$ cat config.mk
export PLATFORM = ihp-sg13g2
export DESIGN_NAME = alarm_arm_controller
export DESIGN_NICKNAME = d
export VERILOG_FILES = /design/src/rtl/alarm_pkg.sv /design/src/rtl/alarm_arm_controller_edge_pulse.sv /design/src/rtl/alarm_arm_controller.sv
export SDC_FILE = /design/constraint.sdc
export NUM_CORES = 1
export LEC_CHECK = 0
export BUFFER_PORTS_ARGS = -buffer_cell sg13g2_buf_1
export CAP_MARGIN = 20
export CORE_MARGIN = 20
export CORE_UTILIZATION = 52
export DETAILED_ROUTE_END_ITERATION = 12
export PLACE_DENSITY = 0.73
export SYNTH_ARGS = -nofsm -noshare
export SYNTH_HDL_FRONTEND = slang
export SYNTH_SLANG_ARGS = --single-unit
$ cat constraint.sdc
create_clock -name clk -period 1.4 [get_ports clk]
set_clock_uncertainty 0.05 [all_clocks]
set_input_delay 0.07 -clock clk [delete_from_list [all_inputs] [get_ports clk]]
set_output_delay 0.07 -clock clk [all_outputs]
set_load 0.005 [all_outputs]
$ cat src/rtl/alarm_pkg.sv
// Shared types and sizing helpers for the alarm arming controller.
package alarm_pkg;

  typedef enum logic [2:0] {
    DISARMED  = 3'd0,
    EXIT_DLY  = 3'd1,
    ARMED     = 3'd2,
    ENTRY_DLY = 3'd3,
    ALARM     = 3'd4
  } state_t;

  // Width needed to hold (largest cycle count - 1), never below 1 bit.
  function automatic int tmr_width(input int a, input int b, input int c, input int d);
    int mx;
    mx = a;
    if (b > mx) mx = b;
    if (c > mx) mx = c;
    if (d > mx) mx = d;
    return ($clog2(mx) < 1) ? 1 : $clog2(mx);
  endfunction

endpackage

$ cat src/rtl/alarm_arm_controller_edge_pulse.sv
// Rising-edge detector; previous value resets high so a level held through reset does not fire.
module edge_pulse (
  input  logic clk,
  input  logic rst,
  input  logic d,
  output logic p
);

  logic prev_q;

  always_ff @(posedge clk) begin
    if (rst) prev_q <= 1'b1;
    else     prev_q <= d;
  end

  assign p = d & ~prev_q;

endmodule

$ cat src/rtl/alarm_arm_controller.sv
// Arming controller: exit/entry delays, time-limited siren, code disarm and wrong-code lockout.
module alarm_arm_controller
  import alarm_pkg::*;
#(
  parameter int         EXIT_CYCLES  = 16,
  parameter int         ENTRY_CYCLES = 16,
  parameter int         SIREN_CYCLES = 64,
  parameter int         LOCK_CYCLES  = 32,
  parameter int         MAX_TRIES    = 3,
  parameter logic [3:0] CODE         = 4'hA
) (
  input  logic       clk,
  input  logic       rst,
  input  logic       arm,
  input  logic       enter,
  input  logic [3:0] code,
  input  logic       trip,
  output logic       m,
  output logic       siren,
  output logic       led_armed,
  output logic       led_delay,
  output logic       led_lock
);

  localparam int TW  = tmr_width(EXIT_CYCLES, ENTRY_CYCLES, SIREN_CYCLES, LOCK_CYCLES);
  localparam int TRW = ($clog2(MAX_TRIES + 1) < 1) ? 1 : $clog2(MAX_TRIES + 1);

  localparam logic [TW-1:0]  EXIT_LD  = TW'(EXIT_CYCLES - 1);
  localparam logic [TW-1:0]  ENTRY_LD = TW'(ENTRY_CYCLES - 1);
  localparam logic [TW-1:0]  SIREN_LD = TW'(SIREN_CYCLES - 1);
  localparam logic [TW-1:0]  LOCK_LD  = TW'(LOCK_CYCLES - 1);
  localparam logic [TRW-1:0] TRY_MAX  = TRW'(MAX_TRIES);

  state_t         state_q, state_d;
  logic [TW-1:0]  tmr_q, tmr_d;
  logic [TW-1:0]  ltmr_q, ltmr_d;
  logic [TRW-1:0] tries_q, tries_d;
  logic           lock_d;
  logic           m_q, siren_q, led_armed_q, led_delay_q, led_lock_q;

  logic arm_p, enter_p;
  logic ce, good, bad, active, lockout, tmr_zero;

  edge_pulse u_arm_edge   (.clk(clk), .rst(rst), .d(arm),   .p(arm_p));
  edge_pulse u_enter_edge (.clk(clk), .rst(rst), .d(enter), .p(enter_p));

  assign ce       = enter_p & ~led_lock_q;
  assign good     = ce & (code == CODE);
  assign bad      = ce & ~good;
  assign active   = (state_q == EXIT_DLY) || (state_q == ARMED) || (state_q == ENTRY_DLY);
  assign lockout  = active & bad & ((int'(tries_q) + 1) >= MAX_TRIES);
  assign tmr_zero = (tmr_q == '0);

  always_comb begin
    state_d = state_q;
    tmr_d   = tmr_q;
    tries_d = tries_q;
    lock_d  = led_lock_q;
    ltmr_d  = ltmr_q;

    // Lock timer runs independently of the main state timer.
    if (led_lock_q) begin
      if (ltmr_q == '0) lock_d = 1'b0;
      else              ltmr_d = ltmr_q - TW'(1);
    end

    if (active) begin
      if (good) begin
        tries_d = '0;
      end else if (lockout) begin
        tries_d = '0;
        lock_d  = 1'b1;
        ltmr_d  = LOCK_LD;
      end else if (bad) begin
        tries_d = (tries_q == TRY_MAX) ? tries_q : tries_q + TRW'(1);
      end
    end

    case (state_q)
      DISARMED: begin
        if (arm_p) begin
          state_d = EXIT_DLY;
          tmr_d   = EXIT_LD;
        end
      end
      EXIT_DLY: begin
        if (good) state_d = DISARMED;
        else if (lockout) begin
          state_d = ALARM;
          tmr_d   = SIREN_LD;
        end else if (tmr_zero) state_d = ARMED;
        else tmr_d = tmr_q - TW'(1);
      end
      ARMED: begin
        if (good) state_d = DISARMED;
        else if (lockout) begin
          state_d = ALARM;
          tmr_d   = SIREN_LD;
        end else if (trip) begin
          state_d = ENTRY_DLY;
          tmr_d   = ENTRY_LD;
        end
      end
      ENTRY_DLY: begin
        if (good) state_d = DISARMED;
        else if (lockout || tmr_zero) begin
          state_d = ALARM;
          tmr_d   = SIREN_LD;
        end else tmr_d = tmr_q - TW'(1);
      end
      ALARM: begin
        if (good) state_d = DISARMED;
        else if (tmr_zero) state_d = ARMED;
        else tmr_d = tmr_q - TW'(1);
      end
      default: state_d = DISARMED;
    endcase
  end

  // Outputs decode the next state so they land in the same cycle as the state change.
  always_ff @(posedge clk) begin
    if (rst) begin
      state_q     <= DISARMED;
      tmr_q       <= '0;
      ltmr_q      <= '0;
      tries_q     <= '0;
      m_q         <= 1'b0;
      siren_q     <= 1'b0;
      led_armed_q <= 1'b0;
      led_delay_q <= 1'b0;
      led_lock_q  <= 1'b0;
    end else begin
      state_q     <= state_d;
      tmr_q       <= tmr_d;
      ltmr_q      <= ltmr_d;
      tries_q     <= tries_d;
      m_q         <= (state_d == ARMED) || (state_d == ENTRY_DLY) || (state_d == ALARM);
      siren_q     <= (state_d == ALARM);
      led_armed_q <= (state_d == ARMED) || (state_d == ENTRY_DLY) || (state_d == ALARM);
      led_delay_q <= (state_d == EXIT_DLY) || (state_d == ENTRY_DLY);
      led_lock_q  <= lock_d;
    end
  end

  assign m         = m_q;
  assign siren     = siren_q;
  assign led_armed = led_armed_q;
  assign led_delay = led_delay_q;
  assign led_lock  = led_lock_q;

endmodule

$ cat ihp-sg13g2_excerpts/config.mk
# Excerpt of ihp-sg13g2/config.mk
# A value set with ?= is a default, which the design's own settings replace.
export DONT_USE_CELLS += \
sg13g2_lgcp_1 \
sg13g2_sighold \
sg13g2_slgcp_1 \
sg13g2_dfrbp_2
export IO_PLACER_V ?= Metal2
export IO_PLACER_H ?= Metal3
export MIN_ROUTING_LAYER    ?= Metal2
export MAX_ROUTING_LAYER    ?= Metal5
$ cat ihp-sg13g2_excerpts/tech.lef
# Excerpt of ihp-sg13g2/lef/sg13g2_tech.lef
LAYER Metal1
  TYPE ROUTING ;
  DIRECTION HORIZONTAL ;
  PITCH 0.42 ;
  WIDTH 0.16 ;
END Metal1
LAYER Metal2
  TYPE ROUTING ;
  DIRECTION VERTICAL ;
  PITCH 0.48 ;
  WIDTH 0.20 ;
END Metal2
LAYER Metal3
  TYPE ROUTING ;
  DIRECTION HORIZONTAL ;
  PITCH 0.42 ;
  WIDTH 0.20 ;
END Metal3
LAYER Metal4
  TYPE ROUTING ;
  DIRECTION VERTICAL ;
  PITCH 0.48 ;
  WIDTH 0.20 ;
END Metal4
LAYER Metal5
  TYPE ROUTING ;
  DIRECTION HORIZONTAL ;
  PITCH 0.42 ;
  WIDTH 0.20 ;
END Metal5
# Excerpt of ihp-sg13g2/lef/sg13g2_stdcell.lef
SITE CoreSite
  CLASS CORE ;
  SIZE 0.48 BY 3.78 ;
END CoreSite
$ cat ihp-sg13g2_excerpts/setRC.tcl
# Excerpt of ihp-sg13g2/setRC.tcl
# kohm/um and pF/um, for estimates until the routed wires are extracted.
set_layer_rc -layer Metal2 -resistance 2.53519E-03 -capacitance 1.69121E-04
set_layer_rc -layer Metal3 -resistance 1.54329E-03 -capacitance 1.82832E-04
set_layer_rc -layer Metal4 -resistance 6.31424E-04 -capacitance 1.66454E-04
set_layer_rc -layer Metal5 -resistance 6.84051E-04 -capacitance 8.57431E-05
set_wire_rc -signal -resistance 2.07259E-03 -capacitance 1.73072E-04
set_wire_rc -clock -resistance 2.48603E-03 -capacitance 1.44812E-04
$ cat ihp-sg13g2_excerpts/cells.lib
/* Excerpt of the cell library that the flow read, with its values unchanged. It holds, for a
   selection of cell families, the type with the most instances after synthesis of the first run.
   Some cells of the worst setup path after layout of the first run are included. Delay tables are
   given for some arcs of that path, cut to the rows and columns near its slews and loads. Where
   several tables fit an arc's edges, the slowest sets its delay; tables that set no delay on this
   path are left out. Other cells, attributes and tables are omitted. */
/* ihp-sg13g2/lib/sg13g2_stdcell_typ_1p20V_25C.lib */
library (sg13g2_stdcell_typ_1p20V_25C) {
  delay_model : table_lookup;
  capacitive_load_unit (1,pf);
  leakage_power_unit : "1pW";
  time_unit : "1ns";
  voltage_unit : "1V";
  nom_temperature : 25;
  nom_voltage : 1.2;
  operating_conditions (sg13g2_stdcell_typ_1p20V_25C) {
    process : 1;
    temperature : 25;
    voltage : 1.2;
  }
  lu_table_template (TIMING_DELAY_7x7ds1) {
    variable_1 : input_net_transition;
    variable_2 : total_output_net_capacitance;
  }
  cell (sg13g2_a21o_1) {
    area : 12.7008;
    pin (X) {
      direction : "output";
      function : "((A1*A2)+B1)";
      timing () {
        related_pin : "A2";
        timing_sense : positive_unate;
        timing_type : combinational;
        when : "!B1";
        cell_fall (TIMING_DELAY_7x7ds1) {
          index_1 ("0.0186, 0.0966, 0.174");
          index_2 ("0.001, 0.0234");
          values ( \
            "0.100553, 0.165033", \
            "0.131804, 0.196942", \
            "0.153553, 0.220067" \
          );
        }
      }
    }
    pin (A1) {
      direction : "input";
      capacitance : 0.00271758;
      rise_capacitance : 0.00270998;
      fall_capacitance : 0.00272519;
    }
    pin (A2) {
      direction : "input";
      capacitance : 0.00280734;
      rise_capacitance : 0.00285139;
      fall_capacitance : 0.00276328;
    }
    pin (B1) {
      direction : "input";
      capacitance : 0.00263163;
      rise_capacitance : 0.00269596;
      fall_capacitance : 0.00256731;
    }
  }
  cell (sg13g2_a21oi_1) {
    area : 9.072;
    cell_leakage_power : 114.477;
    pin (Y) {
      direction : "output";
      function : "!((A1*A2)+B1)";
    }
    pin (A1) {
      direction : "input";
      capacitance : 0.00301392;
      rise_capacitance : 0.00298592;
      fall_capacitance : 0.00304192;
    }
    pin (A2) {
      direction : "input";
      capacitance : 0.00304949;
      rise_capacitance : 0.00309582;
      fall_capacitance : 0.00300316;
    }
    pin (B1) {
      direction : "input";
      capacitance : 0.00287829;
      rise_capacitance : 0.0029488;
      fall_capacitance : 0.00280779;
    }
  }
  cell (sg13g2_a22oi_1) {
    area : 10.8486;
    pin (Y) {
      direction : "output";
      function : "!((A1*A2)+(B1*B2))";
      timing () {
        related_pin : "A1";
        timing_sense : negative_unate;
        timing_type : combinational;
        when : "(A2 * B1)";
        cell_fall (TIMING_DELAY_7x7ds1) {
          index_1 ("0.0186, 0.0966, 0.174");
          index_2 ("0.001, 0.0234");
          values ( \
            "0.0444888, 0.13967", \
            "0.0760862, 0.181709", \
            "0.0964667, 0.219119" \
          );
        }
      }
    }
    pin (A1) {
      direction : "input";
      capacitance : 0.00310361;
      rise_capacitance : 0.00308057;
      fall_capacitance : 0.00312665;
    }
    pin (A2) {
      direction : "input";
      capacitance : 0.00309569;
      rise_capacitance : 0.00314706;
      fall_capacitance : 0.00304433;
    }
    pin (B1) {
      direction : "input";
      capacitance : 0.00303787;
      rise_capacitance : 0.00317505;
      fall_capacitance : 0.0029007;
    }
    pin (B2) {
      direction : "input";
      capacitance : 0.00301539;
      rise_capacitance : 0.00307879;
      fall_capacitance : 0.002952;
    }
  }
  cell (sg13g2_buf_1) {
    area : 7.2576;
    pin (X) {
      direction : "output";
      function : "A";
      timing () {
        related_pin : "A";
        timing_sense : positive_unate;
        timing_type : combinational;
        cell_fall (TIMING_DELAY_7x7ds1) {
          index_1 ("0.0186, 0.0966");
          index_2 ("0.001, 0.0234");
          values ( \
            "0.0526983, 0.107891", \
            "0.0854813, 0.142136" \
          );
        }
      }
    }
    pin (A) {
      direction : "input";
      capacitance : 0.00226339;
      rise_capacitance : 0.00229273;
      fall_capacitance : 0.00223405;
    }
  }
  cell (sg13g2_dfrbpq_1) {
    area : 48.9888;
    cell_leakage_power : 510.516;
    pin (Q) {
      direction : "output";
      function : "IQ";
    }
    pin (CLK) {
      direction : "input";
      capacitance : 0.00276968;
      rise_capacitance : 0.00296935;
      fall_capacitance : 0.00253673;
    }
    pin (D) {
      direction : "input";
      capacitance : 0.00141962;
      rise_capacitance : 0.00140953;
      fall_capacitance : 0.00142972;
    }
    pin (RESET_B) {
      direction : "input";
      capacitance : 0.00508666;
      rise_capacitance : 0.00509659;
      fall_capacitance : 0.00507838;
    }
    ff (IQ,IQN) {
      clear : "RESET_B'";
      clocked_on : "CLK";
      next_state : "D";
    }
  }
  cell (sg13g2_dfrbpq_2) {
    area : 50.8032;
    pin (Q) {
      direction : "output";
      function : "IQ";
      timing () {
        related_pin : "CLK";
        timing_sense : non_unate;
        timing_type : rising_edge;
        cell_fall (TIMING_DELAY_7x7ds1) {
          index_1 ("0.0186, 0.0966");
          index_2 ("0.001, 0.0468");
          values ( \
            "0.166796, 0.229169", \
            "0.204373, 0.266674" \
          );
        }
      }
    }
    pin (CLK) {
      direction : "input";
      capacitance : 0.00277906;
      rise_capacitance : 0.00297907;
      fall_capacitance : 0.00254571;
    }
    pin (D) {
      direction : "input";
      capacitance : 0.00142328;
      rise_capacitance : 0.00141333;
      fall_capacitance : 0.00143324;
    }
    pin (RESET_B) {
      direction : "input";
      capacitance : 0.00513072;
      rise_capacitance : 0.00514108;
      fall_capacitance : 0.00512209;
    }
    ff (IQ,IQN) {
      clear : "RESET_B'";
      clocked_on : "CLK";
      next_state : "D";
    }
  }
  cell (sg13g2_nand2b_1) {
    area : 9.072;
    pin (Y) {
      direction : "output";
      function : "!(!A_N*B)";
      timing () {
        related_pin : "A_N";
        timing_sense : positive_unate;
        timing_type : combinational;
        cell_fall (TIMING_DELAY_7x7ds1) {
          index_1 ("0.0186, 0.0966, 0.174");
          index_2 ("0.001, 0.0234");
          values ( \
            "0.0626503, 0.158686", \
            "0.0948581, 0.191487", \
            "0.11484, 0.211766" \
          );
        }
      }
    }
    pin (A_N) {
      direction : "input";
      capacitance : 0.00224218;
      rise_capacitance : 0.0022721;
      fall_capacitance : 0.00221226;
    }
    pin (B) {
      direction : "input";
      capacitance : 0.00302537;
      rise_capacitance : 0.00314371;
      fall_capacitance : 0.00290704;
    }
  }
  cell (sg13g2_nor2_1) {
    area : 7.2576;
    pin (Y) {
      direction : "output";
      function : "!(A+B)";
      timing () {
        related_pin : "A";
        timing_sense : negative_unate;
        timing_type : combinational;
        cell_rise (TIMING_DELAY_7x7ds1) {
          index_1 ("0.0186, 0.0966");
          index_2 ("0.001, 0.0234");
          values ( \
            "0.0419479, 0.172917", \
            "0.0656106, 0.20404" \
          );
        }
      }
    }
    pin (A) {
      direction : "input";
      capacitance : 0.00304068;
      rise_capacitance : 0.00301218;
      fall_capacitance : 0.00306918;
    }
    pin (B) {
      direction : "input";
      capacitance : 0.00291906;
      rise_capacitance : 0.00299277;
      fall_capacitance : 0.00284534;
    }
  }
  cell (sg13g2_nor2b_1) {
    area : 9.072;
    cell_leakage_power : 130.258;
    pin (Y) {
      direction : "output";
      function : "!(A+!B_N)";
    }
    pin (A) {
      direction : "input";
      capacitance : 0.00292348;
      rise_capacitance : 0.00299738;
      fall_capacitance : 0.00284958;
    }
    pin (B_N) {
      direction : "input";
      capacitance : 0.00226593;
      rise_capacitance : 0.00229613;
      fall_capacitance : 0.00223574;
    }
  }
  cell (sg13g2_or4_1) {
    area : 14.5152;
    pin (X) {
      direction : "output";
      function : "(A+B+C+D)";
      timing () {
        related_pin : "C";
        timing_sense : positive_unate;
        timing_type : combinational;
        cell_fall (TIMING_DELAY_7x7ds1) {
          index_1 ("0.0186, 0.0966");
          index_2 ("0.001, 0.0234");
          values ( \
            "0.166238, 0.252877", \
            "0.191865, 0.279143" \
          );
        }
      }
    }
    pin (A) {
      direction : "input";
      capacitance : 0.00258785;
      rise_capacitance : 0.00260102;
      fall_capacitance : 0.00257468;
    }
    pin (B) {
      direction : "input";
      capacitance : 0.00249715;
      rise_capacitance : 0.00253225;
      fall_capacitance : 0.00246206;
    }
    pin (C) {
      direction : "input";
      capacitance : 0.00246439;
      rise_capacitance : 0.00251537;
      fall_capacitance : 0.00241342;
    }
    pin (D) {
      direction : "input";
      capacitance : 0.00238229;
      rise_capacitance : 0.00248657;
      fall_capacitance : 0.00227801;
    }
  }
}
# ---- After elaboration in Yosys (flattened, before gate mapping)
# Cells that the tools add are included.
dict set report op_classes {
  n_addsub 4
  n_lt_le_gt_ge 1
  n_eq_ne 17
  n_mux 36
  n_bitwise 11
  n_reduce_logical 13
}
# cell n
set ops {}
lappend ops {{$mux 6} 15}
lappend ops {{$mux 3} 10}
lappend ops {{$pmux 6 s5} 1}
lappend ops {{$pmux 3 s5} 1}
lappend ops {{$eq 3x2->1 const B} 4}
lappend ops {{$logic_not 6->1} 2}
lappend ops {{$sub 6x1->6 const B} 2}
lappend ops {{$ne 2x2->1 const B} 5}
lappend ops {{$mux 2} 4}
lappend ops {{$and 1x1->1} 7}
lappend ops {{$reduce_and 7->1} 1}
lappend ops {{$eq 3x1->1 const B} 2}
lappend ops {{$eq 3x3->1 const B} 2}
lappend ops {{$logic_or 1x1->1} 6}
lappend ops {{$ne 3x3->1 const B} 2}
lappend ops {{$mux 1} 5}
lappend ops {{$reduce_bool 5->1} 1}
lappend ops {{$eq 4x4->1 const B} 1}
lappend ops {{$not 1->1} 4}
lappend ops {{$add 2x1->3 const B} 1}
lappend ops {{$ge 3x2->1 const B} 1}
lappend ops {{$logic_not 3->1} 1}
lappend ops {{$reduce_and 3->1} 1}
lappend ops {{$reduce_bool 3->1} 1}
lappend ops {{2 further kinds} 2}
dict set report word_totals {
  ff_bits 23
  elab_cells 92
}

# ---- Depth between registers and ports, before layout
# Gate-level depths: netlist of the first run.
dict set report depth {
  ltp_word 15
  ltp_mapped 9
  depth_no_buf 6
}

# ---- Modules after synthesis
# From an unflattened synthesis of the first run, not the netlist that was laid out.
dict set report hier_totals {
  cells_unflattened 178
  area_unflattened_um2 2514.7
}
# mod n_inst cells_each area_per_inst_um2 seq_area_each_um2
set modules_own_cells {}
lappend modules_own_cells {alarm_arm_controller 1 170 2365.9 930.8}
lappend modules_own_cells {edge_pulse 2 4 74.4 49.0}

# ---- Least setup slack after synthesis of the first run
# Ideal clock, no wire load.
dict set report synth_path {
  path_type {reg2reg}
  from {register led_lock_q, in the netlist led_lock}
  to {register tmr_q[1]}
  t_arrival_ps 1158
  required_ps 1221
  path_slack_ps 63
  path_stages_with_launch 9
  path_buffers 2
  cell_sequence {dfrbpq_1 -> nand2b_1 -> or4_1 -> or2_1 -> buf_4 -> a21o_1 -> buf_4 -> or2_1 -> o21ai_1}
}
dict set report synth_between {
  elab_chain_cells 11
  elab_cells_between_ends 21
}
# element line_no
set synth_lines {}
lappend synth_lines {{from (decl)} alarm_arm_controller.sv:39} ;# logic m_q, siren_q, led_armed_q, led_delay_q, led_lock_q;
lappend synth_lines {{from (signal assigned)} alarm_arm_controller.sv:141} ;# led_lock_q <= lock_d;
lappend synth_lines {{$not 1->1 (*)} alarm_arm_controller.sv:47} ;# assign ce = enter_p & ~led_lock_q;
lappend synth_lines {{$and 1x1->1 (*)} alarm_arm_controller.sv:47}
lappend synth_lines {{$and 1x1->1} alarm_arm_controller.sv:48} ;# assign good = ce & (code == CODE);
lappend synth_lines {{$not 1->1} alarm_arm_controller.sv:49} ;# assign bad = ce & ~good;
lappend synth_lines {{$and 1x1->1} alarm_arm_controller.sv:49}
lappend synth_lines {{$and 1x1->1 (2 in series)} alarm_arm_controller.sv:51} ;# assign lockout = active & bad & ((int'(tries_q) + 1) >= MAX_TRIES);
lappend synth_lines {{$logic_or 1x1->1} alarm_arm_controller.sv:106} ;# else if (lockout || tmr_zero) begin
lappend synth_lines {{$mux 6} alarm_arm_controller.sv:106}
lappend synth_lines {{$mux 6} alarm_arm_controller.sv:105} ;# if (good) state_d = DISARMED;
lappend synth_lines {{$pmux 6 s5} alarm_arm_controller.sv:79} ;# case (state_q)
lappend synth_lines {{to (signal assigned)} alarm_arm_controller.sv:134} ;# tmr_q <= tmr_d;
lappend synth_lines {{to (decl)} alarm_arm_controller.sv:35} ;# logic [TW-1:0] tmr_q, tmr_d;
# Mark *: on every way between the ends. The rest lies on a longest branch, timed or not. The select of a mux whose other input is x is not followed.
# A chain may end at the register's enable or synchronous reset.

# ---- Worst setup path in the final report of the first run
dict set report layout_path {
  from {register led_lock_q, in the netlist led_lock}
  to {register tmr_q[5]}
}
# Same word-level chain as after synthesis.

# ---- Cells and area after synthesis of the first run, for the excerpt's cell types
# cell n total_area_um2
set synth_cells_by_type {}
lappend synth_cells_by_type {a21oi_1 22 199.6}
lappend synth_cells_by_type {dfrbpq_1 21 1028.8}
lappend synth_cells_by_type {nor2b_1 12 108.9}
lappend synth_cells_by_type {nor2_1 9 65.3}
lappend synth_cells_by_type {a22oi_1 8 86.8}
lappend synth_cells_by_type {nand2b_1 8 72.6}
lappend synth_cells_by_type {buf_1 6 43.5}
lappend synth_cells_by_type {a21o_1 4 50.8}
lappend synth_cells_by_type {or4_1 2 29.0}
lappend synth_cells_by_type {{other types (17)} 67 649.6}
lappend synth_cells_by_type {total 159 2334.8}

# ---- Cell delays on the worst setup path of the routed design of the first run
# Loads are pin plus wire capacitance. Wire resistance can move a delay away from a plain table lookup.
dict set report layout_launch {
  path_type {reg2reg}
  launch_clock_arrival_ns 0.1975
}
# cell arc edges wire_delay_in_ns input_slew_ns fanout load_pF cell_delay_ns
set layout_arcs {}
lappend layout_arcs {dfrbpq_2 {CLK to Q} {rise to fall} 0.0000 0.0661 6 0.0234 0.2199}
lappend layout_arcs {nand2b_1 {A_N to Y} {fall to fall} 0.0002 0.0483 3 0.0098 0.1128}
lappend layout_arcs {or4_1 {C to X} {fall to fall} 0.0001 0.0690 2 0.0062 0.2030}
lappend layout_arcs {buf_1 {A to X} {fall to fall} 0.0000 0.0506 4 0.0228 0.1203}
lappend layout_arcs {nor2_1 {A to Y} {fall to rise} 0.0002 0.0780 3 0.0129 0.1324}
lappend layout_arcs {a22oi_1 {A1 to Y} {rise to fall} 0.0001 0.1318 2 0.0095 0.1284}
lappend layout_arcs {a21o_1 {A2 to X} {fall to fall} 0.0001 0.0935 1 0.0047 0.1414}
lappend layout_arcs {a21oi_1 {A1 to Y} {fall to rise} 0.0000 0.0322 1 0.0033 0.0648}
dict set report layout_capture {
  t_arrival_ns 1.3212
  required_ns 1.4235
  path_slack_ns 0.1023
}

==> flow_metrics.env, run 1 <==
export IMPL_via_per_inst=5.78
export IMPL_fp_coreArea_um2=4290
export IMPL_final_nets=216
export IMPL_grt_pass1_wl_mm=6.79
export IMPL_synth_seq_cells=21
export IMPL_path_max_fanout=6
export IMPL_cp_start_kind="register"
export IMPL_cpPeakStageDelay_ns=0.22
export IMPL_clock_root_buffer="buf_2"
export IMPL_post_route_cell_area_um2=2690
export IMPL_multi_input_area_um2=1180
export IMPL_pin_count=14
export IMPL_ir_worst_vdd_v=0.00338
export IMPL_r2r_cells=7
export IMPL_syn_inst=159
export IMPL_post_cts_setup_buffers=0
export IMPL_gp_congestion=0.453
export IMPL_globalRouteTotalUtil_pct=5.43
export IMPL_num_rows=17
export IMPL_path_cells="nand2b_1 -> or4_1 -> buf_1 -> nor2_1 -> a22oi_1 -> a21o_1 -> a21oi_1"
export IMPL_die_area_um2=11500
export IMPL_cts_buffers=5
export IMPL_cts_clk_slew_worst_paths_ns=0.07
export IMPL_path_delay_family="simple AND/OR/NAND/NOR gates"
export IMPL_dr_total_vias=1203
export IMPL_timing_rr_start="led_lock$_SDFF_PP0_"
export IMPL_htree_levels=2
export IMPL_rr_endpoint="tmr_q[5]$_SDFFE_PP0P_"
export IMPL_dieHeight_um=107
export IMPL_status="finished clean"
export IMPL_grt_max_degree=9
export IMPL_slowest_stage="dfrbpq_2"
export IMPL_drc=0
export IMPL_numPortBuffers=13
export IMPL_die_x_um=107
export IMPL_wl_per_cell_um=19.3
export IMPL_hp_class="input pin to register"
export IMPL_synth_common_cells="a21oi_1, dfrbpq_1, nand2_1, nor2b_1, o21ai_1"
export IMPL_grt_pass1_vias=1216
export IMPL_nFillCells=236
export IMPL_clock_fmax_ghz=0.771
export IMPL_hold_path_startpoint="rst"
export IMPL_slew_viol_final=0
export IMPL_gr_total_overflow=0
export IMPL_pwr_density_cell_nw_per_um2=614
export IMPL_synth_flop_cell="dfrbpq_1"
export IMPL_crit_type="register to register"
export IMPL_nWellTaps=0
export IMPL_synth_top_cell_area_share_pct=44.1
export IMPL_drv_fanout=0
export IMPL_drtIter0Drc=49
export IMPL_totalNegativeSetupSlack_ns=0
export IMPL_dr_pass1_iters=4
export IMPL_setup_violations_final=0
export IMPL_synth_top_area_cell="dfrbpq_1"
export IMPL_holdPathStages=4
export IMPL_cts_sinks=21
export IMPL_ys_warn_count=1
export IMPL_avgSynthCellArea_um2=14.7
export IMPL_min_to="state_q[1]$_SDFF_PP0_"
export IMPL_clockBufferDepth=2
export IMPL_reg2reg_setup_slack_ns=0.10
export IMPL_period_needed_ns=1.30
export IMPL_synth_cell_types=26
export IMPL_dp_hpwl_mm=3.12
export IMPL_post_dp_cell_area_um2=2590
export IMPL_antenna_found_initial=0
export IMPL_p_leak_nw=109
export IMPL_slew_headroom_pct=90.4
export IMPL_crit_path_end_kind="register"
export IMPL_cts_tree="done"
export IMPL_fin_crit_sh_pct=92.7
export IMPL_worstPathArrival_ns=1.32
export IMPL_ff_latch_area_um2=1030
export IMPL_rsz0062_at_grt="false"
export IMPL_ant_nets=0
export IMPL_antenna_cells=0
export IMPL_drive_gt1_share_pct=5.77
export IMPL_start_util_pct=54.5
export IMPL_cp_data_required_time_ns=1.42
export IMPL_clkLatencyLatePin_ns=0.20
export IMPL_cp_buffers_inverters=1
export IMPL_synth_area_um2=2340
export IMPL_syn_to_final_growth_pct=15.4
export IMPL_worstMarginPinSlew_ns=0.241
export IMPL_ys_seq_area_share_pct=44.1
export IMPL_hold_violations=0
export IMPL_drt_wl_total_mm=4.02
export IMPL_maxCapViolCount=0
export IMPL_synth_area_leaders="dfrbpq_1, a21oi_1, nor2b_1"
export IMPL_synthMostInstantiatedCell="a21oi_1"
-- how the worst max path moves through the flow --
stage,from,to,slack [ns],depth (start not counted)
4_1_cts,led_lock$_SDFF_PP0_,tmr_q[0]$_SDFFE_PP0P_,0.03,7
6_report,led_lock$_SDFF_PP0_,tmr_q[5]$_SDFFE_PP0P_,0.10,7
5_1_grt,led_lock$_SDFF_PP0_,tmr_q[5]$_SDFFE_PP0P_,0.006,7
3_3_place_gp,led_lock$_SDFF_PP0_,tmr_q[0]$_SDFFE_PP0P_,0.12,7
3_5_place_dp,led_lock$_SDFF_PP0_,tmr_q[0]$_SDFFE_PP0P_,0.06,7
2_1_floorplan,led_lock$_SDFF_PP0_,tmr_q[1]$_SDFFE_PP0P_,0.06,8
-- report_power, final --
group	switching (W)	internal, W
clock	0.000130	0.0000778
combinational	0.000291	0.000214
sequential	0.0000379	0.000906
-- cells by family after synthesis --
group,share of synthesized area (%)
flip-flops,44.1
other,0.311
buffers and inverters,5.28
AND/OR/NAND/NOR,27.2
multiplexers,1.55
AO/OA/AOI/OAI,20.3
XOR/XNOR,1.24
-- through the flow --
step,util [%],cells,setup WS [ns],hold slack (ns),power (W)
global route,62.8,208,0.00614,0.104,0.00176
finish,62.8,208,0.102,0.116,0.00166
CTS,62.2,207,0.0331,0.000196,0.00165
global placement,60.4,198,0.117,0.205,0.00143
detailed placement,60.4,198,0.0591,0.207,0.00144
floorplan,-,179,0.0633,0.129,0.00133
-- sequential cells by signal, indices dropped and copies added, names as in the netlist --
signal,flops
u_enter_edge.prev_q,1
led_lock,1
led_delay,1
state_q,2
tries_q,2
u_arm_edge.prev_q,1
ltmr_q,6
tmr_q,6
led_armed,1
-- cell usage in the layout, fill, tap and decap left out, types with 3 or more instances in the layout --
cell,n
nor2b_1,12
buf_2,9
a21oi_1,22
nand3_1,3
dfrbpq_1,20
nand2b_1,8
a22oi_1,8
nor3_1,7
buf_1,24
tiehi,21
nand2_1,12
nand3b_1,3
and2_1,6
a21o_1,4
inv_1,8
nor4_1,3
o21ai_1,12
or2_1,5
nor2_1,8
-- worst reg2reg max path, delay by kind of cell, from the launching register on --
kind | cells | stage delay (ns)
and+or+nand+nor | 3 | 0.44
AOI/OAI and AO/OA | 3 | 0.33
DFF | 1 | 0.22
buffers and inverters | 1 | 0.12
-- cell type report --
cell class,instances,share of cell area (%)
multi-input cells,123,43.8
flip-flops and latches,21,38.2
repair buffers,30,9.02
tie cells,21,5.66
clock buffers,5,1.68
inverters,5,1.01
clock inverters,3,0.606
-- routing by layer --
layer   vias up  GRT usage, %  wire length, um
Metal4        2             0               62
Metal2      539          13.7             2230
Metal1      647             -                -
Metal3       15          8.69             1720
Metal5        -             0                6
-- timing repair --
item | CTS | global route
setup endpoints to repair | 0 | 9
hold buffers | 1 | 1
hold endpoints to repair | 1 | 1
gates resized for setup | 0 | 5
No activity file was read; power rests on OpenSTA's default activity.
==> run 2: changes to the inputs <==
--- a/config.mk
+++ b/config.mk
@@ -9,7 +9,9 @@
 export CAP_MARGIN = 20
 export CORE_MARGIN = 20
 export CORE_UTILIZATION = 52
+export CTS_BUF_LIST = sg13g2_buf_16
 export DETAILED_ROUTE_END_ITERATION = 12
+export MAX_ROUTING_LAYER = Metal4
 export PLACE_DENSITY = 0.73
 export SYNTH_ARGS = -nofsm -noshare
 export SYNTH_HDL_FRONTEND = slang
==> run 2 against run 1 <==
- utilization grew 3.7 points
- power grew 32%
- non-clock buffer count shrank 2
- setup slack lost 0.0027 ns
- wire length grew 3.6%
- die area is the same
- critical path type unchanged
- largest cell class unchanged
==> flow_metrics.env, run 2 (synthesis gave the netlist of run 1 again) <==
export IMPL_crit_path_end_kind="register"
export IMPL_reg2reg_setup_slack_ns=0.1
export IMPL_slew_viol_final=0
export IMPL_hold_violations=0
export IMPL_drc=0
export IMPL_clockBufferDepth=2
export IMPL_layout_common_cells="buf_1, a21oi_1, dfrbpq_1, tiehi"
export IMPL_nWellTaps=0
export IMPL_antenna_found_initial=0
export IMPL_dr_total_vias=1189
export IMPL_gp_congestion=0.553
export IMPL_timing_rr_start="led_lock$_SDFF_PP0_"
export IMPL_post_dp_cell_area_um2=2590
export IMPL_crit_type="register to register"
export IMPL_via_per_inst=5.77
export IMPL_worstPathArrival_ns=1.24
export IMPL_gr_total_overflow=0
export IMPL_post_cts_setup_buffers=0
export IMPL_num_rows=17
export IMPL_drtIter0Drc=91
export IMPL_grt_pass1_vias=1229
export IMPL_numPortBuffers=13
export IMPL_start_util_pct=54.5
export IMPL_ir_worst_vdd_v=0.00615
export IMPL_nFillCells=221
export IMPL_drive_gt1_share_pct=5.83
export IMPL_ff_latch_area_um2=1030
export IMPL_ant_nets=0
export IMPL_fp_coreArea_um2=4290
export IMPL_final_core_util_pct=66.5
export IMPL_fin_crit_sh_pct=92.9
export IMPL_period_needed_ns=1.30
export IMPL_antenna_cells=0
export IMPL_syn_to_final_growth_pct=22.1
export IMPL_cts_tree="done"
export IMPL_hp_class="input pin to register"
export IMPL_post_route_cell_area_um2=2850
export IMPL_critPathCapture="tmr_q[0]$_SDFFE_PP0P_"
export IMPL_die_area_um2=11500
export IMPL_status="finished clean"
export IMPL_cts_clk_slew_worst_paths_ns=0.02
export IMPL_clock_fmax_ghz=0.769
export IMPL_globalRouteTotalUtil_pct=7.70
export IMPL_htree_levels=2
export IMPL_setup_violations_final=0
export IMPL_final_common_cell="buf_1"
export IMPL_largestRegisters="ltmr_q (6), tmr_q (6)"
export IMPL_worstMarginPinSlew_ns=0.253
export IMPL_wl_per_cell_um=20.2
export IMPL_pin_count=14
export IMPL_final_nets=214
export IMPL_drv_fanout=0
export IMPL_path_max_fanout=8
export IMPL_pwr_density_cell_nw_per_um2=766
export IMPL_cp_start_kind="register"
export IMPL_dr_pass1_iters=4
export IMPL_dieHeight_um=107
export IMPL_r2r_cells=7
export IMPL_cp_data_required_time_ns=1.34
export IMPL_multi_input_area_um2=1180
export IMPL_die_x_um=107
export IMPL_p_leak_nw=104
export IMPL_setup_worst_path_start="led_lock$_SDFF_PP0_"
export IMPL_slew_headroom_pct=89.9
export IMPL_clkLatencyLatePin_ns=0.13
export IMPL_grt_pass1_wl_mm=7.01
export IMPL_totalNegativeSetupSlack_ns=0
export IMPL_clock_root_buffer="buf_16"
export IMPL_drt_wl_total_mm=4.16
export IMPL_grt_max_degree=9
export IMPL_cts_sinks=21
export IMPL_maxCapViolCount=0
export IMPL_dp_hpwl_mm=3.12
export IMPL_rr_endpoint="tmr_q[0]$_SDFFE_PP0P_"
export IMPL_cts_buffers=5
-- run 2: layer usage --
| layer | track usage [%] | vias up | part of all wire (%) | routed length, um |
|---|---|---|---|---|
| Metal2 | 14.9 | 535 | 57 | 2370 |
| Metal1 | - | 640 | - | - |
| Metal3 | 8.07 | 14 | 42 | 1730 |
| Metal4 | 0 | 0 | 1.5 | 61 |
| Metal5 | - | - | 0 | 0 |
-- run 2: area by class of cell --
| cell class | instances | area share, % |
|---|---|---|
| clock buffers | 5 | 7.95 |
| clock inverters | 3 | 0.573 |
| inverters | 5 | 0.954 |
| multi-input cells | 123 | 41.5 |
| flip-flops and latches | 21 | 36.1 |
| tie cells | 21 | 5.34 |
| repair buffers | 28 | 7.57 |
-- run 2: how the worst min path moves through the flow --
stage	start	endpoint	slack (ns)	depth (start not counted)
3_5_place_dp	arm	u_arm_edge.prev_q$_SDFF_PP1_	0.21	2
6_report	arm	u_arm_edge.prev_q$_SDFF_PP1_	0.07	2
5_1_grt	arm	u_arm_edge.prev_q$_SDFF_PP1_	0.06	2
2_1_floorplan	arm	u_arm_edge.prev_q$_SDFF_PP1_	0.13	1
4_1_cts	arm	u_arm_edge.prev_q$_SDFF_PP1_	0.06	2
3_3_place_gp	arm	u_arm_edge.prev_q$_SDFF_PP1_	0.20	2
-- run 2: power breakdown --
part	switching [W]	internal, W
sequential	0.0000391	0.000915
clock	0.000195	0.000526
combinational	0.000293	0.000217
total	0.000527	0.00166
-- run 2: through the flow --
| stage | hold WS, ns | setup WS, ns | std cells | power [W] |
|---|---|---|---|---|
| 2_1_floorplan | 0.129 | 0.0633 | 179 | 0.00133 |
| 3_3_place_gp | 0.205 | 0.117 | 198 | 0.00143 |
| 3_5_place_dp | 0.207 | 0.0591 | 198 | 0.00144 |
| 4_1_cts | 0.0637 | 0.0306 | 206 | 0.00218 |
| 5_1_grt | 0.0645 | -0.00436 | 206 | 0.00229 |
| 6_report | 0.0688 | 0.0996 | 206 | 0.00219 |
-- run 2: timing repair --
item                       4_1_cts  5_1_grt
hold buffers                     0        0
resized for setup                0        6
setup endpoints to repair        0       11
-- run 2: critical path, stage by stage, from the launching register on --
cell	delay, ns
dfrbpq_1	0.21
nand2b_2	0.14
or4_1	0.24
a22oi_1	0.10
a21o_1	0.12
buf_4	0.13
nor2_1	0.04
a221oi_1	0.13
==> run 3: changes to the inputs <==
--- a/config.mk
+++ b/config.mk
@@ -8,11 +8,13 @@
 export BUFFER_PORTS_ARGS = -buffer_cell sg13g2_buf_1
 export CAP_MARGIN = 20
 export CORE_MARGIN = 20
-export CORE_UTILIZATION = 52
+export CORE_UTILIZATION = 53
 export CTS_BUF_LIST = sg13g2_buf_16
 export DETAILED_ROUTE_END_ITERATION = 12
 export MAX_ROUTING_LAYER = Metal4
-export PLACE_DENSITY = 0.73
+export PLACE_DENSITY = 0.74
+export REMOVE_ABC_BUFFERS = 1
 export SYNTH_ARGS = -nofsm -noshare
 export SYNTH_HDL_FRONTEND = slang
+export SYNTH_HIERARCHICAL = 1
 export SYNTH_SLANG_ARGS = --single-unit
==> run 3 against run 2 <==
- global-route usage up 0.12 points
- combinational power up 17%
- cell count up 10%
- critical path depth down 2
- cell area up 7.2%
- sequential share of layout area down 2.4 points
- critical path type unchanged
- register-to-register slack worse by 0.06 ns
- critical endpoint is now tmr_q[1]$_SDFFE_PP0P_
- highest routed layer unchanged
- utilization up 2.8 points
- sequential cell count unchanged
- sequential power up 4.1%
- area after synthesis up 7.7%
==> flow_metrics.env, run 3 <==
export IMPL_status="finished clean"
export IMPL_grt_busiest_layer="Metal2"
export IMPL_dr_pass1_iters=4
export IMPL_p_sw_share_pct=26.9
export IMPL_layout_common_cells="buf_1, dfrbpq_1, tiehi, a21oi_1, inv_1"
export IMPL_ff_latch_area_um2=1030
export IMPL_clock_fmax_ghz=0.735
export IMPL_antenna_found_initial=0
export IMPL_dr_total_vias=1440
export IMPL_final_common_cell="buf_1"
export IMPL_synth_top_cell_area_share_pct=40.9
export IMPL_pin_count=14
export IMPL_final_nets=235
export IMPL_wl_per_cell_um=21.0
export IMPL_use_metal2_pct=14.4
export IMPL_dp_hpwl_mm=3.75
export IMPL_drt_wl_total_mm=4.76
export IMPL_metal3_usage_pct=8.66
export IMPL_dieHeight_um=109
export IMPL_nWellTaps=0
export IMPL_drtIter0Drc=114
export IMPL_globalRouteTotalUtil_pct=7.82
export IMPL_slowest_stage="nand4_1"
export IMPL_cts_sinks=21
export IMPL_nFillCells=218
export IMPL_die_area_um2=11900
export IMPL_path_cells="nor3_1 -> nand4_1 -> and4_1 -> nor4_1 -> nand3b_1"
export IMPL_synth_cell_types=27
export IMPL_cts_clk_slew_worst_paths_ns=0.02
export IMPL_ant_nets=0
export IMPL_holdPathStages=2
export IMPL_synth_seq_cells=21
export IMPL_worstMarginPinSlew_ns=0.345
export IMPL_setup_violations_final=0
export IMPL_drive_gt1_share_pct=4.41
export IMPL_largestRegisters="ltmr_q (6), tmr_q (6)"
export IMPL_seqPwrFrac_pct=43.0
export IMPL_post_route_cell_area_um2=3060
export IMPL_hold_violations=0
export IMPL_die_x_um=109
export IMPL_reg2reg_setup_slack_ns=0.04
export IMPL_maxCapViolCount=0
export IMPL_p_clk_share_pct=31.2
export IMPL_fp_coreArea_um2=4410
export IMPL_clkLatencyLatePin_ns=0.13
export IMPL_worstPathArrival_ns=1.32
export IMPL_avgSynthCellArea_um2=14.1
export IMPL_switchingPower_w=0.000622
export IMPL_crit_path_end_kind="register"
export IMPL_drv_fanout=0
export IMPL_multi_input_area_um2=1350
export IMPL_ys_warn_count=5
export IMPL_synth_flop_cell="dfrbpq_1"
export IMPL_metal4_usage_pct=0.0805
export IMPL_synth_area_um2=2510
export IMPL_crit_type="register to register"
export IMPL_drc=0
export IMPL_synth_area_leaders="dfrbpq_1, a21oi_1, o21ai_1"
export IMPL_grt_pass1_wl_mm=7.77
export IMPL_grt_pass1_vias=1358
export IMPL_grt_max_degree=9
export IMPL_clock_root_buffer="buf_16"
export IMPL_slew_viol_final=0
export IMPL_clockBufferDepth=2
export IMPL_numPortBuffers=13
export IMPL_fin_crit_sh_pct=97.2
export IMPL_hp_class="input pin to register"
export IMPL_cp_data_required_time_ns=1.36
export IMPL_start_util_pct=57.0
export IMPL_gp_congestion=0.638
export IMPL_p_leak_nw=99.9
export IMPL_syn_inst=178
export IMPL_pwr_share_comb_pct=25.9
export IMPL_path_max_fanout=5
export IMPL_post_dp_cell_area_um2=2780
export IMPL_via_per_inst=6.34
export IMPL_internal_power_w=0.00169
export IMPL_gr_total_overflow=0
export IMPL_period_needed_ns=1.36
export IMPL_r2r_cells=5
export IMPL_antenna_cells=0
export IMPL_cts_buffers=5
export IMPL_ys_seq_area_share_pct=40.9
export IMPL_cpPeakStageDelay_ns=0.28
export IMPL_ir_worst_vdd_v=0.00713
export IMPL_synth_top_area_cell="dfrbpq_1"
export IMPL_synthMostInstantiatedCell="dfrbpq_1"
export IMPL_syn_to_final_growth_pct=21.6
export IMPL_cp_start_kind="register"
export IMPL_pwr_density_cell_nw_per_um2=756
export IMPL_cts_tree="done"
export IMPL_synth_common_cells="dfrbpq_1, a21oi_1"
export IMPL_totalNegativeSetupSlack_ns=0
export IMPL_slew_headroom_pct=86.2
export IMPL_num_rows=17
export IMPL_htree_levels=2
## run 3: cell count changes after synthesis, sizes merged, moves of 3 or more
cell    change
and3        +3
nand2b      -4
inv         +7
a221oi      +3
nor4        +6
nand4       +6
a22oi       -6
and4        +4
a21oi       -3
nand3       +5
## run 3: cell families (layout without fill, tap and decap cells)
kind of cell,after synthesis,after routing,share of synthesized area [%]
AOI/OAI and AO/OA,40,40,15.9
buffers and inverters,19,50,4.62
DFF,21,21,40.9
muxes,2,2,1.44
other,3,21,0.866
and+or+nand+nor,93,93,36.2
## run 3: through the flow
step | instances | setup WS [ns] | total power [W] | utilization [%] | hold slack (ns)
after floorplan | 189 | 0.0376 | 0.00137 | - | 0.0727
after global placement | 215 | 0.119 | 0.00154 | 63.1 | 0.206
after detailed placement | 215 | 0.0935 | 0.00156 | 63.1 | 0.203
after CTS | 223 | 0.0568 | 0.00229 | 68.6 | 0.0640
after global routing | 227 | -0.0462 | 0.00241 | 69.3 | 0.0806
final | 227 | 0.0390 | 0.00231 | 69.3 | 0.0715
## run 3: final cells by class
type | instances | share of cell area [%]
tie cells | 21 | 4.99
clock inverters | 3 | 0.534
clock buffers | 5 | 7.42
repair buffers | 30 | 7.18
inverters | 12 | 2.14
flip-flops and latches | 21 | 33.6
multi-input cells | 135 | 44.1
## run 3: power groups by stage
stage               sequential, W  combinational [W]  clock, W
finish                   0.000993           0.000598  0.000721
CTS                      0.000993           0.000569  0.000733
detailed placement       0.000998           0.000563         0
global route              0.00100           0.000653  0.000757
floorplan                0.000996           0.000379         0
global placement         0.000997           0.000545         0
## run 3: path summary, 6_finish.rpt
kind | start | endpoint
setup / recovery | tmr_q[4]$_SDFFE_PP0P_ | tmr_q[1]$_SDFFE_PP0P_
hold / removal | enter | u_enter_edge/prev_q$_SDFF_PP1_
setup reg to reg | tmr_q[4]$_SDFFE_PP0P_ | tmr_q[1]$_SDFFE_PP0P_
hold reg to reg | ltmr_q[5]$_SDFF_PP0_ | ltmr_q[5]$_SDFF_PP0_
## run 3: worst max-delay path, delay by kind of cell (launching register included)
kind             cells  cell delay, ns
flip-flops           1            0.21
AND/OR/NAND/NOR      5            0.98
## run 3: per-layer routing
layer / vias to the layer above / part of all wire [%] / routed length (um)
Metal1: 733 / - / -
Metal2: 652 / 52 / 2480
Metal3: 55 / 43 / 2060
Metal4: 0 / 4.7 / 222
Metal5: - / 0 / 0
## run 3: timing repair
item	in CTS	in global routing
setup buffers	0	4
resized for setup	0	1
setup endpoints to repair	0	4
hold buffers	0	0
